==> src/rtl/arb_rr_lock_pkg.sv <==
// Shared constants, FSM encoding and index helper for the per-output-port
// switch allocator (arb_rr_lock) and its round-robin picker.
//   NPORT      : number of router inputs (N, E, S, W, Eject)
//   CRED_DEPTH : downstream buffer depth in flits = initial/maximum credits
//   CW         : credit counter width
//   IW         : width of an input index (ptr, owner, winner)
package arb_rr_lock_pkg;

  localparam int NPORT      = 5;
  localparam int CRED_DEPTH = 4;
  localparam int CW         = 3;
  localparam int IW         = 3;

  // Router input indices
  localparam int P_N  = 0;
  localparam int P_E  = 1;
  localparam int P_S  = 2;
  localparam int P_W  = 3;
  localparam int P_EJ = 4;

  // FSM encoding
  localparam logic S_IDLE   = 1'b0;
  localparam logic S_LOCKED = 1'b1;

  typedef enum logic {
    ST_IDLE   = S_IDLE,
    ST_LOCKED = S_LOCKED
  } state_t;

  // (idx + 1) mod NPORT for an input index
  function automatic logic [IW-1:0] wrap_inc(input logic [IW-1:0] idx);
    return (idx == IW'(NPORT - 1)) ? '0 : idx + 1'b1;
  endfunction

endpackage

==> src/rtl/arb_rr_lock_if.sv <==
// Handshake bundle between the router inputs/downstream credit path and one
// output-port allocator.
//   req, tail, multab_ct : per-input request, tail marker and allocation bar
//   credit_in            : one-cycle pulse, downstream freed one slot
//   grt                  : one-hot-or-zero grant (flit moves this cycle)
//   locked, owner        : port held by an in-flight packet and its holder
//   credits, credit_err  : credit count and sticky overflow flag
// master = router side driving requests, slave = allocator.
interface arb_rr_lock_if;
  import arb_rr_lock_pkg::*;

  logic [NPORT-1:0] req;
  logic [NPORT-1:0] tail;
  logic [NPORT-1:0] multab_ct;
  logic             credit_in;
  logic [NPORT-1:0] grt;
  logic             locked;
  logic [IW-1:0]    owner;
  logic [CW-1:0]    credits;
  logic             credit_err;

  modport master (
    output req, tail, multab_ct, credit_in,
    input  grt, locked, owner, credits, credit_err
  );

  modport slave (
    input  req, tail, multab_ct, credit_in,
    output grt, locked, owner, credits, credit_err
  );

endinterface

==> src/rtl/arb_rr_lock_rr_pick.sv <==
// Combinational round-robin picker: returns the first set bit of elig when
// scanning ptr, ptr+1, ... wrapping modulo NPORT.
//   elig    : eligible inputs
//   ptr     : index with highest priority this cycle
//   win_oh  : one-hot winner (zero when nothing is eligible)
//   win_idx : winner index (0 when nothing is eligible)
//   any     : at least one input is eligible
module arb_rr_lock_rr_pick
  import arb_rr_lock_pkg::*;
(
  input  logic [NPORT-1:0] elig,
  input  logic [IW-1:0]    ptr,
  output logic [NPORT-1:0] win_oh,
  output logic [IW-1:0]    win_idx,
  output logic             any
);

  localparam int DW = 2 * NPORT;
  localparam int PW = $clog2(DW);

  logic [NPORT-1:0] hi_mask;
  logic [DW-1:0]    dbl;
  logic [PW-1:0]    pos;
  logic             found;

  // Lower half keeps only bits at or above ptr; upper half is the full vector,
  // so a plain lowest-bit scan over the doubled vector gives the wrapped winner.
  generate
    for (genvar gi = 0; gi < NPORT; gi++) begin : g_mask
      assign hi_mask[gi] = (IW'(gi) >= ptr);
    end
  endgenerate

  assign dbl = {elig, elig & hi_mask};
  assign any = |elig;

  always_comb begin
    found = 1'b0;
    pos   = '0;
    for (int k = 0; k < DW; k++) begin
      if (!found && dbl[k]) begin
        found = 1'b1;
        pos   = PW'(k);
      end
    end
  end

  assign win_idx = (pos >= PW'(NPORT)) ? IW'(pos - PW'(NPORT)) : IW'(pos);

  generate
    for (genvar gi = 0; gi < NPORT; gi++) begin : g_oh
      assign win_oh[gi] = any && (win_idx == IW'(gi));
    end
  endgenerate

endmodule

==> src/rtl/arb_rr_lock.sv <==
// Per-output-port switch allocator for the wormhole router. Round-robin picks
// a new packet owner among the inputs; the port then stays locked to that
// owner until its tail flit passes. Every grant is gated by a downstream
// credit counter. Grant is combinational from registered state and inputs.
//   clk  : clock
//   rst_ : synchronous reset, active-low
//   bus  : arb_rr_lock_if slave (req/tail/multab_ct/credit_in in,
//          grt/locked/owner/credits/credit_err out)
module arb_rr_lock
  import arb_rr_lock_pkg::*;
(
  input  logic           clk,
  input  logic           rst_,
  arb_rr_lock_if.slave   bus
);

  state_t           state_reg;
  logic [IW-1:0]    ptr_reg;
  logic [IW-1:0]    owner_reg;
  logic [CW-1:0]    credits_reg;
  logic             credit_err_reg;

  logic             gate;
  logic [NPORT-1:0] elig;
  logic [NPORT-1:0] win_oh;
  logic [IW-1:0]    win_idx;
  logic             any;
  logic [NPORT-1:0] owner_oh;
  logic [NPORT-1:0] grant;
  logic             tail_hit;
  logic             dec;
  logic             inc;

  assign gate = (credits_reg != '0);
  assign elig = bus.req & ~bus.multab_ct;

  arb_rr_lock_rr_pick u_pick (
    .elig    (elig),
    .ptr     (ptr_reg),
    .win_oh  (win_oh),
    .win_idx (win_idx),
    .any     (any)
  );

  generate
    for (genvar gi = 0; gi < NPORT; gi++) begin : g_owner
      assign owner_oh[gi] = (owner_reg == IW'(gi));
    end
  endgenerate

  // Once locked, only the owner may move; multab_ct no longer applies to it.
  always_comb begin
    grant = '0;
    if (rst_ && gate) begin
      case (state_reg)
        ST_IDLE:   grant = any ? win_oh : '0;
        ST_LOCKED: grant = owner_oh & bus.req;
        default:   grant = '0;
      endcase
    end
  end

  assign tail_hit = |(grant & bus.tail);
  assign dec      = |grant;
  assign inc      = bus.credit_in;

  always_ff @(posedge clk) begin
    if (!rst_) begin
      state_reg      <= ST_IDLE;
      ptr_reg        <= IW'(P_EJ);
      owner_reg      <= '0;
      credits_reg    <= CW'(CRED_DEPTH);
      credit_err_reg <= 1'b0;
    end else begin
      case (state_reg)
        ST_IDLE: begin
          if (dec) begin
            if (tail_hit) begin
              ptr_reg <= wrap_inc(win_idx);
            end else begin
              state_reg <= ST_LOCKED;
              owner_reg <= win_idx;
            end
          end
        end
        ST_LOCKED: begin
          // Release only; a new head is allocated in the following cycle.
          if (dec && tail_hit) begin
            state_reg <= ST_IDLE;
            ptr_reg   <= wrap_inc(owner_reg);
          end
        end
        default: state_reg <= ST_IDLE;
      endcase

      if (dec && !inc) begin
        credits_reg <= credits_reg - 1'b1;
      end else if (inc && !dec) begin
        if (credits_reg == CW'(CRED_DEPTH)) begin
          credit_err_reg <= 1'b1;
        end else begin
          credits_reg <= credits_reg + 1'b1;
        end
      end
    end
  end

  assign bus.grt        = grant;
  assign bus.locked     = (state_reg == ST_LOCKED);
  assign bus.owner      = owner_reg;
  assign bus.credits    = credits_reg;
  assign bus.credit_err = credit_err_reg;

endmodule

==> src/flat_wrapper.sv <==
// flat-port wrapper written by rule: the top's interface ports become plain ports
module arb_rr_lock_flat import arb_rr_lock_pkg::*;
  (clk, rst_, bus_req, bus_tail, bus_multab_ct, bus_credit_in, bus_grt, bus_locked, bus_owner, bus_credits, bus_credit_err);
  arb_rr_lock_if bus_i ();
  input  logic clk;
  input  logic rst_;
  input wire logic [$bits(bus_i.req)-1:0] bus_req;
  input wire logic [$bits(bus_i.tail)-1:0] bus_tail;
  input wire logic [$bits(bus_i.multab_ct)-1:0] bus_multab_ct;
  input wire logic [$bits(bus_i.credit_in)-1:0] bus_credit_in;
  output wire logic [$bits(bus_i.grt)-1:0] bus_grt;
  output wire logic [$bits(bus_i.locked)-1:0] bus_locked;
  output wire logic [$bits(bus_i.owner)-1:0] bus_owner;
  output wire logic [$bits(bus_i.credits)-1:0] bus_credits;
  output wire logic [$bits(bus_i.credit_err)-1:0] bus_credit_err;
  assign bus_i.req = bus_req;
  assign bus_i.tail = bus_tail;
  assign bus_i.multab_ct = bus_multab_ct;
  assign bus_i.credit_in = bus_credit_in;
  assign bus_grt = bus_i.grt;
  assign bus_locked = bus_i.locked;
  assign bus_owner = bus_i.owner;
  assign bus_credits = bus_i.credits;
  assign bus_credit_err = bus_i.credit_err;
  arb_rr_lock u_core (.clk(clk), .rst_(rst_), .bus(bus_i));
endmodule
==> config.mk <==
export PLATFORM = ihp-sg13g2
export DESIGN_NAME = arb_rr_lock_flat
export DESIGN_NICKNAME = d
export VERILOG_FILES = /design/src/rtl/arb_rr_lock_pkg.sv /design/src/rtl/arb_rr_lock_if.sv /design/src/rtl/arb_rr_lock_rr_pick.sv /design/src/rtl/arb_rr_lock.sv /design/src/flat_wrapper.sv
export SDC_FILE = /design/constraint.sdc
export NUM_CORES = 1
export LEC_CHECK = 0
export BUFFER_PORTS_ARGS = -buffer_cell sg13g2_buf_2
export CORE_UTILIZATION = 45
export DETAILED_ROUTE_END_ITERATION = 12
export PLACE_DENSITY = 0.72
export SLEW_MARGIN = 5
export SYNTH_ARGS = -nofsm -noshare
export SYNTH_HDL_FRONTEND = slang
export SYNTH_SLANG_ARGS = --single-unit
==> constraint.sdc <==
create_clock -name clk -period 3.5 [get_ports clk]
set_clock_uncertainty 0.15 [all_clocks]
set_input_delay 0.175 -clock clk [delete_from_list [all_inputs] [get_ports clk]]
set_output_delay 0.175 -clock clk [all_outputs]
set_load 0.01 [all_outputs]
Word level (Yosys, flattened, before mapping)

Index checks and enable logic that the tools add are counted.

Logic and storage cells: 112
Bits of input ports: 18
Register bits: 11
Output and inout port bits: 13

$lt $le $gt $ge: 6
Add/sub/neg operators: 5
Multiplexer cells: 35
Equal/unequal tests: 13
Bitwise gates (word level): 8
Reduce and logical (&&, ||, !) cells: 40

Operators with widths:

| kind                                                               | count |
|---|---|
| 2-to-1 mux 4 bit                                                   | 8 |
| 2-to-1 mux 3 bit                                                   | 9 |
| AND 5 bit                                                          | 4 |
| logical AND 1 bit                                                  | 18 |
| OR reduction 5 bit                                                 | 3 |
| 2-to-1 mux 1 bit                                                   | 13 |
| == test 3 x 2 -> 1 bit (second input constant)                     | 4 |
| zero test 1 bit                                                    | 11 |
| 2-to-1 mux 5 bit                                                   | 2 |
| case mux 5 bit (2 select lines)                                    | 1 |
| adder 3 x 1 -> 3 bit (second input constant)                       | 3 |
| == test 3 bit (second input constant)                              | 3 |
| AND reduction 3 bit                                                | 3 |
| == test 3 x 1 -> 1 bit (second input constant)                     | 2 |
| greater-or-equal comparator 1 x 3 -> 1 bit (first input constant)  | 2 |
| greater-or-equal comparator 2 x 3 -> 1 bit (first input constant)  | 2 |
| zero test 3 bit                                                    | 2 |
| != test 2 x 1 -> 1 bit (second input constant)                     | 3 |
| case mux 3 bit (2 select lines)                                    | 1 |
| inverter 5 bit                                                     | 1 |
| greater-or-equal comparator 4 x 3 -> 1 bit (second input constant) | 1 |
| greater-or-equal comparator 3 bit (first input constant)           | 1 |
| inverter 1 bit                                                     | 3 |
| nonzero test 3 bit                                                 | 1 |
| 6 further kinds                                                    | 6 |

Depth between registers and ports, before layout

Gate-level depths: netlist of the first run.

Word-level depth: 43
Depth in mapped cells: 10
Mapped depth without buffers: 9

Cells and area by module

A second synthesis of the first run with hierarchy kept.

Cell total of the unflattened synthesis: 183
Area, all modules: 2322.4 um^2

By module, submodules not included:

| module              | cells an instance | sequential area each (um^2) | area an instance (um^2) | times used |
|---|---|---|---|---|
| arb_rr_lock         | 121               | 538.9                       | 1716.4                  | 1 |
| arb_rr_lock_rr_pick | 62                | 0.0                         | 606.0                   | 1 |

Worst setup path before layout of the first run

OpenSTA, ideal clock, no wires.

Kind: input to register
Start point: input bus_multab_ct[3]
End point: register u_core.credits_reg[2] (netlist: u_core.bus.credits[2])
Setup time: 0.118 ns
Buffers on the path: 1
Stages: 10
Data required time: 3.232 ns
Arrival: 1.522 ns
Path slack: 1.710 ns
Cell sequence: nand2b_1 a221oi_1 nand3_1 o21ai_1 o21ai_1 buf_4 a21o_1 a221oi_1 a22oi_1 mux2_1

Cells in the longest elaborated chain, start to end: 35
Elaborated cells between the ends (all ways): 54
Classes of those cells: add/sub: 1; order compare: 1; eq/ne: 5; mux: 18; bitwise: 3; reduce/logical: 26

Ends and longest elaborated chain:

| item                                 | RTL line                  | text |
|---|---|---|
| from (decl)                          | flat_wrapper.sv:9         | `input wire logic [$bits(bus_i.multab_ct)-1:0] bus_multab_ct;` |
| inverter 5 bit (*)                   | arb_rr_lock.sv:35         | `assign elig = bus.req & ~bus.multab_ct;` |
| AND 5 bit (*)                        | arb_rr_lock.sv:35         |  |
| AND 5 bit                            | arb_rr_lock_rr_pick.sv:34 | `assign dbl = {elig, elig & hi_mask};` |
| logical AND 1 bit                    | arb_rr_lock_rr_pick.sv:41 | `if (!found && dbl[k]) begin` |
| 2-to-1 mux 1 bit                     | arb_rr_lock_rr_pick.sv:41 |  |
| zero test 1 bit                      | arb_rr_lock_rr_pick.sv:41 |  |
| logical AND 1 bit                    | arb_rr_lock_rr_pick.sv:41 |  |
| 2-to-1 mux 1 bit                     | arb_rr_lock_rr_pick.sv:41 |  |
| (+19 left out)                       | --                        |  |
| 2-to-1 mux 5 bit (*)                 | arb_rr_lock.sv:56         | `ST_IDLE: grant = any ? win_oh : '0;` |
| case mux 5 bit (2 select lines) (*)  | arb_rr_lock.sv:55         | `case (state_reg)` |
| 2-to-1 mux 5 bit (*)                 | arb_rr_lock.sv:54         | `if (rst_ && gate) begin` |
| OR reduction 5 bit (*)               | arb_rr_lock.sv:64         | `assign dec = \|grant;` |
| zero test 1 bit                      | arb_rr_lock.sv:98         | `end else if (inc && !dec) begin` |
| logical AND 1 bit                    | arb_rr_lock.sv:98         |  |
| nonzero test 2 bit (no source line)  | --                        |  |
| AND reduction 2 bit (no source line) | --                        |  |
| to (signal assigned)                 | arb_rr_lock.sv:72         | `credits_reg <= CW'(CRED_DEPTH);` |
| to (signal assigned)                 | arb_rr_lock.sv:97         | `credits_reg <= credits_reg - 1'b1;` |
| to (signal assigned)                 | arb_rr_lock.sv:102        | `credits_reg <= credits_reg + 1'b1;` |
| to (decl)                            | arb_rr_lock.sv:20         | `logic [CW-1:0] credits_reg;` |

Mark *: on every way between the ends. The rest lies on a longest branch, timed or not.
A chain may end at the register's enable or synchronous reset.

Final worst setup path of the first run

Start point: register u_core.ptr_reg[1]
End point: register u_core.ptr_reg[1]

Cells in the longest elaborated chain, start to end: 42
Elaborated cells between the ends (all ways): 71
Classes of those cells: add/sub: 2; order compare: 6; eq/ne: 7; mux: 26; bitwise: 2; reduce/logical: 28

Ends and longest elaborated chain:

| item                                       | RTL line                  | text |
|---|---|---|
| from (decl)                                | arb_rr_lock.sv:18         | `logic [IW-1:0] ptr_reg;` |
| from (signal assigned)                     | arb_rr_lock.sv:70         | `ptr_reg <= IW'(P_EJ);` |
| from (signal assigned)                     | arb_rr_lock.sv:79         | `ptr_reg <= wrap_inc(win_idx);` |
| from (signal assigned)                     | arb_rr_lock.sv:90         | `ptr_reg <= wrap_inc(owner_reg);` |
| greater-or-equal comparator 1 x 3 -> 1 bit | arb_rr_lock_rr_pick.sv:30 | `assign hi_mask[gi] = (IW'(gi) >= ptr);` |
| AND 5 bit (*)                              | arb_rr_lock_rr_pick.sv:34 |  |
| 2-to-1 mux 1 bit                           | arb_rr_lock_rr_pick.sv:41 |  |
| zero test 1 bit                            | arb_rr_lock_rr_pick.sv:41 |  |
| logical AND 1 bit                          | arb_rr_lock_rr_pick.sv:41 |  |
| 2-to-1 mux 1 bit                           | arb_rr_lock_rr_pick.sv:41 |  |
| zero test 1 bit                            | arb_rr_lock_rr_pick.sv:41 |  |
| logical AND 1 bit                          | arb_rr_lock_rr_pick.sv:41 |  |
| (+26 left out)                             | --                        |  |
| 2-to-1 mux 5 bit                           | arb_rr_lock.sv:56         |  |
| case mux 5 bit (2 select lines)            | arb_rr_lock.sv:55         |  |
| 2-to-1 mux 5 bit                           | arb_rr_lock.sv:54         |  |
| AND 5 bit                                  | arb_rr_lock.sv:63         | `assign tail_hit = \|(grant & bus.tail);` |
| OR reduction 5 bit                         | arb_rr_lock.sv:63         |  |
| logical AND 1 bit                          | arb_rr_lock.sv:88         | `if (dec && tail_hit) begin` |
| != test 2 bit (no source line)             | --                        |  |
| AND reduction 3 bit (no source line)       | --                        |  |

Mark *: on every way between the ends. The rest lies on a longest branch, timed or not. The select of a mux whose other input is x is not followed.

==> impl_metrics.ini, run 1 <==
[synthesis]
synth_cell_types = 33
synth_ff_type = dfrbpq_1
syn_area_per_cell_sq_um = 11.94
ys.warnings.count = 1
synth_top_area_cell = dfrbpq_1
synth_sequential_area_ratio_pct = 23.88
syn_area_sq_mm = 0.002257
synthTopCellsByArea = dfrbpq_1 (24%), a21oi_1 (6.8%), nand2_1 (6.4%), o21ai_1 (6.0%), mux2_1 (5.6%)
ys_seq_elements = 11
syn_inst = 189
yosys.area.top_type_share_pct = 23.88

[clocking]
insertion_delay_ns = 0.18
numCtsBuffers = 3
cts_resized = 0
ctsHoldBuffers = 0
root_buffer = buf_4
cts.clk_slew.worst_paths_ns = 0.04
cts-htree-levels = 1
cts_tree = done
clock-sinks = 11
cts_setup_buffers = 0
clockBufferDepth = 2

[power_and_ir_drop]
switching_share_pct = 39.25
clockPowerShare_pct = 8.6
peakVddDrop_v = 0.003134
p_int_uw = 439.2
finalPower_uw = 723.2
p_per_area_mw_per_mm2 = 271.3
net-switching-power_uw = 283.8
p_leak_uw = 0.1400
p_seq_share_pct = 37.4
comb_power_share_pct = 54.0

[worst_setup_path]
crit_required_ns = 3.40
critical_path.max_fanout = 7
crit_chain = and2_1 > o21ai_1 > a221oi_1 > o21ai_1 > o21ai_1 > buf_1 > a21o_1 > a22oi_1 > o21ai_1 > mux2_1
cp-start-kind = flop
crit_type = reg2reg
crit_path_frequent_cell = o21ai_1
slowest_delay_ns = 0.28
arrival_ns = 2.12
cp-end-kind = flop
slowest_stage = a221oi_1

[sta]
finalHoldViolations = 0
drv_slew = 0
min_period_over_period_pct = 63.45
slew_headroom_pct = 85.52
rsz0062_at_grt = false
period_minus_slack_ns = 2.221
tns_ns = 0
tightest_slew_ns = 0.3632
setup-violations-final = 0
drv_fanout = 0
clock.fmax_mhz = 450.3

[global_route]
grt_start_max_net_pins = 9
antenna_found_initial = 0
overflow = 0
grt_util_all_layers_pct = 6.634
grt_pass1_wl_um = 8445
grt_pass1_vias = 1469

[floorplanning]
start_util_pct = 47.01
taps = 0
die_w_um = 105.8
ios = 31
die_h_um = 105.8
core.rowCount = 18
core_area_sq_mm = 0.004801
dieArea_sq_mm = 0.01120

[place]
io_buffer_count = 30
hpwl_um = 4220
gp_congestion = 0.5085

[drt]
dr.pass1.iters = 4
wire_per_inst_um = 21.64
vias = 1483
routed_via_density = 6.284
drc_errors = 0
ant_nets = 0
wl_um = 5106
drtIter0Drc = 158

[status]
status = finished, final reports clean

[layout]
final_cell_mix = buf_2 (30), nand2_1 (20), a21oi_1 (17)
syn2layout_area_growth_pct = 18.09
final_nets = 255
layout_commonest_cell = buf_2
drive_above_1_share_pct = 16.95
diodes = 0

[hold_path]
hp-class = reg2reg

[flow_run]
maxCapViolations = 0
## final timing paths
check | startpoint | end | slack, ns | cells after the start
worst max-delay path | u_core.ptr_reg[1] | u_core.ptr_reg[1] | 1.28 | 10
worst min-delay path | u_core.bus.credit_err | u_core.bus.credit_err | 0.14 | 2
worst max register to register | u_core.ptr_reg[1] | u_core.ptr_reg[1] | 1.28 | 10
worst min register to register | u_core.bus.credit_err | u_core.bus.credit_err | 0.14 | 2
## synthesized netlist by cell type (2+ instances only)
cell type and n:
nor2b_1 7, or2_1 4, buf_1 2, nand3b_1 2, mux2_1 7, dfrbpq_1 11
nor2_1 16, nand2b_1 9, nor3_1 4, nor4_1 2, a221oi_1 6, and3_1 2
a21oi_1 17, inv_1 11, o21ai_1 15, nand3_1 9, nor2b_2 2, a22oi_1 10
nand4_1 5, a21o_1 5, and2_1 12, nand2_1 20
## cells by family (layout without fill, tap and decap cells)
group	Yosys count	count (layout)	share of synthesized area, %
and+or+nand+nor	100	100	39.96
AOI/OAI and AO/OA	54	54	24.99
buffers and inverters	14	51	3.940
DFF	11	11	23.88
muxes	7	7	5.628
xor gates and xnor gates	2	2	1.286
other	1	11	0.3216
## stage by stage
step	instance area, sq um	instances	utilization [%]	hold slack, ns	worst slack (ns)
CTS	2665	236	55.52	0.1347	1.328
finish	2665	236	55.52	0.1401	1.279
global route	2665	236	55.52	0.1516	1.137
detailed placement	2616	232	54.50	0.1314	1.262
global placement	2616	232	54.50	0.1318	1.291
floorplan	2330	199	-	0.1369	1.710
## critical path, delay by kind of cell (launching register included)
family / cells / cell delay (ns)
compound gates: 7 / 1.18
simple gates: 1 / 0.13
mux: 1 / 0.21
buf+inv: 1 / 0.20
flops: 1 / 0.23
## power by group through the flow
stage / Clock (uW) / Sequential (uW) / Combinational [uW]
5_1_grt: 67.4 / 278 / 433
6_report: 62.1 / 270 / 391
4_1_cts: 63.5 / 270 / 387
3_5_place_dp: 0 / 273 / 385
2_1_floorplan: 0 / 271 / 276
3_3_place_gp: 0 / 273 / 388
## per-layer routing
layer   vias up  wire (um)  share of wire [%]  track usage, %
Metal1      766          -                  -               -
Metal5        -          0                  0               0
Metal2      684       2604                 51           16.31
Metal3       33       2373                 46           10.86
Metal4        0        128                2.5               0
## layout make-up
type	instances	area, sq um
fillers	305	2136
multi-input cells	163	1622
flip-flops and latches	11	538.9
repair buffers	36	315.7
tie cells	11	79.83
inverters	11	59.88
clock buffers	3	43.55
clock inverters	1	5.443
Note: power is estimated with default switching activity, not from simulation.
==> run 2: changes to the inputs <==
Settings changed: PLACE_DENSITY 0.72 to 0.75.
Clock period 3.5 ns to 1.9 ns, I/O delays scaled along.
==> run 2 against run 1 <==
  * The flow now finishes with violations (setup timing)
  * Clock power up 77%
  * Global-route usage grew 0.49 points
  * Register-to-register slack lost 1.3 ns
  * Sequential power grew 85%
  * Combinational power is 130% higher
  * Total power up 110%
  * Setup slack got worse by 1.3 ns
  * Count of clock-buffer cells in the layout is the same
==> impl_metrics.ini, run 2 (synthesis gave the netlist of run 1 again) <==
[status]
status = finished with violations
violations = setup timing

[clocking]
insertion_delay_ns = 0.17
clockBufferDepth = 2
cts_tree = done
clock-sinks = 11
cts.clk_slew.worst_paths_ns = 0.04
root_buffer = buf_4
ctsHoldBuffers = 0
numCtsBuffers = 3
cts-htree-levels = 1

[layout]
final_nets = 288
drive_above_1_share_pct = 21.19
fillers = 296
syn2layout_area_growth_pct = 32.15
finish.instance_area_sq_mm = 0.002983
final_cell_mix = buf_2 (36), buf_1 (30), nand2_1 (19)
diodes = 0
layout_commonest_cell = buf_2

[sta]
clock.fmax_mhz = 526.3
drv_slew = 0
setup-violations-final = 1
tightest_slew_ns = 0.2155
finalHoldViolations = 0
fin_ws_ns = -0.00002676
tns_ns = -0.00002676
period_minus_slack_ns = 1.900
min_period_over_period_pct = 100.0
slew_headroom_pct = 91.40
drv_fanout = 0
rsz0062_at_grt = true

[place]
hpwl_um = 4487
io_buffer_count = 30
gp_congestion = 0.4923
dpl-instance-area_sq_mm = 0.002774

[power_and_ir_drop]
p_leak_uw = 0.1236
p_per_area_mw_per_mm2 = 500.2
peakVddDrop_v = 0.004426
finalPower_uw = 1492

[global_route]
overflow = 0
grt_start_max_net_pins = 9
grt_pass1_vias = 1554
antenna_found_initial = 0
grt_util_all_layers_pct = 7.127
grt_pass1_wl_um = 9208

[floorplanning]
die_h_um = 105.8
taps = 0
start_util_pct = 47.01
dieArea_sq_mm = 0.01120
ios = 31
core.rowCount = 18
die_w_um = 105.8
core_area_sq_mm = 0.004801

[worst_setup_path]
crit_type = reg2reg
critical_path.max_fanout = 6
crit_required_ns = 1.81
cp-start-kind = flop
rr_worst_depth = 9
cp-end-kind = flop
arrival_ns = 1.81

[hold_path]
holdPathStages = 3
hp-class = in2reg

[drt]
wire_per_inst_um = 21.28
vias = 1611
routed_via_density = 5.989
drtIter0Drc = 123
dr.pass1.iters = 4
ant_nets = 0
wl_um = 5725
drc_errors = 0

[flow_run]
maxCapViolations = 0
-- run 2: critical path: stages (launching register included) --
cell and delay (ns):
dfrbpq_2 0.21, nor2_1 0.14, a21oi_2 0.11, a22oi_1 0.14, o21ai_1 0.12, a221oi_1 0.21
a21o_1 0.18, a22oi_1 0.11, o21ai_1 0.21, mux2_1 0.20
-- run 2: metal layers --
| layer | routed length [um] | vias up | track usage, % |
|---|---|---|---|
| Metal3 | 2353 | 64 | 10.46 |
| Metal5 | 0 | - | 0 |
| Metal4 | 336 | 0 | 0.3069 |
| Metal2 | 3034 | 714 | 18.81 |
| Metal1 | - | 833 | - |
-- run 2: worst paths after layout --
path,to,startpoint,slack (ns)
worst max-delay path,u_core.ptr_reg[1],u_core.ptr_reg[1],-0.00003
worst min-delay path,u_core.bus.owner[2],rst_,0.07
worst max register to register,u_core.ptr_reg[1],u_core.ptr_reg[1],-0.00003
worst min register to register,u_core.bus.credit_err,u_core.bus.credit_err,0.14
-- run 2: final cells by class --
type | instances | area (sq um) | share of cell area [%]
clock buffer | 3 | 43.55 | 1.460
timing repair buffer | 69 | 596.9 | 20.01
sequential | 11 | 542.5 | 18.19
multi-input combinational | 163 | 1655 | 55.47
inverter | 11 | 59.88 | 2.007
clock inverter | 1 | 5.443 | 0.1825
tie | 11 | 79.83 | 2.676
-- run 2: report_power, final --
part           switching, uW  internal (uW)
Clock                   50.3           59.6
Combinational            464            419
Sequential              66.2            433
-- run 2: per-stage QoR --
stage,utilization [%],hold slack [ns],setup slack (ns),std cells
final,62.13,0.07491,-0.00002676,269
after detailed placement,57.79,0.1331,-0.02868,253
after global placement,57.79,0.1268,-0.01587,253
after floorplan,-,0.1009,0.1107,199
after CTS,60.02,0.07170,0.01144,263
after global routing,62.13,0.09340,-0.1566,269
-- run 2: repair_timing --
action	in CTS	in global routing
setup endpoints to repair	3	15
setup buffers	7	6
pin swaps	2	10
gates resized for setup	2	13
==> run 3: changes to the inputs <==
Clock period 1.9 ns to 1.7 ns, I/O delays scaled along.
==> run 3 against run 2 <==
  * The flow still finishes with violations (setup timing)
  * Setup slack got worse by 0.21 ns
  * Hold slack improved by 0.0055 ns
  * Die area did not move
  * Final cell count rose by 21%
  * Highest routed layer unchanged
  * First-iteration DRC count rose by 72%
  * Utilization rose by 9.6 points
  * Final area rose by 16%
  * Sequential power rose by 6.2%
==> impl_metrics.ini, run 3 (synthesis gave the netlist of run 1 again) <==
[status]
status = finished with violations
violations = setup timing

[drt]
ant_nets = 0
dr.pass1.iters = 4
wl_um = 6306
wl_metal2_um = 3397
vias = 1800
drc_errors = 0
wl_metal4_um = 337
wire_per_inst_um = 19.34
routed_via_density = 5.521
drtIter0Drc = 212
wl_metal3_um = 2571

[sta]
whs_ns = 0.08043
drv_slew = 0
drv_fanout = 0
fin_ws_ns = -0.2078
period_minus_slack_ns = 1.908
tns_ns = -2.361
tightest_slew_ns = 0.2309
clock.fmax_mhz = 524.2
rsz0062_at_grt = true
finalHoldViolations = 0
min_period_over_period_pct = 112.2
setup-violations-final = 15
slew_headroom_pct = 90.79

[power_and_ir_drop]
p_leak_uw = 0.1029
p_per_area_mw_per_mm2 = 532.8
peakVddDrop_v = 0.006121

[worst_setup_path]
arrival_ns = 1.81
crit_required_ns = 1.60
crit_type = reg2reg
cp-end-kind = flop
critical_path.max_fanout = 5
cp-start-kind = flop

[layout]
layout_commonest_cell = buf_1
syn2layout_area_growth_pct = 52.65
fin_cells = 326
fillers = 257
diodes = 0
final_cell_mix = buf_1 (79), buf_2 (45), nand2_1 (17)
finish.instance_area_sq_mm = 0.003446
drive_above_1_share_pct = 23.01
final_nets = 345

[global_route]
use_metal2_pct = 21.44
busiest_layer = Metal2
overflow = 0
grt_pass1_vias = 1743
grt_util_all_layers_pct = 7.952
grtUsagemetal3_pct = 11.59
antenna_found_initial = 0
gr-usage-metal4_pct = 0
grt_start_max_net_pins = 9
grt_pass1_wl_um = 10120

[place]
dpl-instance-area_sq_mm = 0.003152
placed_cells = 300
io_buffer_count = 30
gp_congestion = 0.5106
hpwl_um = 4898

[floorplanning]
start_util_pct = 47.01
die_w_um = 105.8
dieArea_sq_mm = 0.01120
taps = 0
ios = 31
core_area_sq_mm = 0.004801
core.rowCount = 18
die_h_um = 105.8

[clocking]
cts-htree-levels = 1
cts.clk_slew.worst_paths_ns = 0.04
clock-sinks = 11
cts_tree = done
clockBufferDepth = 2
root_buffer = buf_4
numCtsBuffers = 3
ctsHoldBuffers = 0
insertion_delay_ns = 0.18

[flow_run]
maxCapViolations = 0

[hold_path]
hp-class = in2reg
[run 3: cell count changes in the layout (fill, tap and decap cells not counted), sizes merged]
cell	delta
buf	+57
[run 3: where the power goes]
part	switching, uW	total (uW)	internal, uW
clock network	61.9	129	66.8
logic	603	1180	572
registers	45.8	531	485
total	711	1840	1120
[run 3: stage by stage]
stage               util [%]  power, uW  setup WS [ns]
CTS                    69.92       1754        -0.1529
detailed placement     65.65       1554        -0.2019
finish                 71.77       1836        -0.2078
global route           71.77       1970        -0.3626
floorplan                  -       1133       -0.04951
global placement       65.65       1546        -0.1646
[run 3: worst paths after layout]
| path | start | end | slack (ns) | cells past startpoint |
|---|---|---|---|---|
| worst max-delay path | u_core.ptr_reg[1] | u_core.ptr_reg[2] | -0.21 | 14 |
| worst min register to register | u_core.bus.credit_err | u_core.bus.credit_err | 0.15 | 2 |
| worst min-delay path | bus_credit_in | u_core.bus.credits[1] | 0.08 | 4 |
| worst max register to register | u_core.ptr_reg[1] | u_core.ptr_reg[2] | -0.21 | 14 |
[run 3: metal layers]
layer	vias to the layer above	part of all wire (%)
Metal1	951	-
Metal2	782	54
Metal3	67	41
Metal4	0	5.3
Metal5	-	0
[run 3: what timing repair did]
action	4_1_cts	5_1_grt
pin swaps	20	22
setup endpoints to repair	15	16
gates resized for setup	14	11
cloned	0	0
setup buffers	18	8
[run 3: final cells by class]
cell class	instances	area, sq um	share of cell area (%)
multi-input combinational	163	1693	49.13
timing repair buffer	126	1020	29.59
sequential	11	544.3	15.80
tie	11	79.83	2.317
inverter	11	59.88	1.738
clock buffer	3	43.55	1.264
clock inverter	1	5.443	0.1580
[run 3: worst max-delay path: stages, from the launching register on]
cell and delay [ns]:
dfrbpq_2 0.20, and2_1 0.09, buf_1 0.07, o21ai_1 0.13, a22oi_1 0.12, o21ai_1 0.17
buf_1 0.12, buf_2 0.09, a21oi_2 0.08, buf_2 0.11, nor2_2 0.06, a21oi_2 0.07
o21ai_1 0.05, buf_2 0.12, mux2_1 0.17
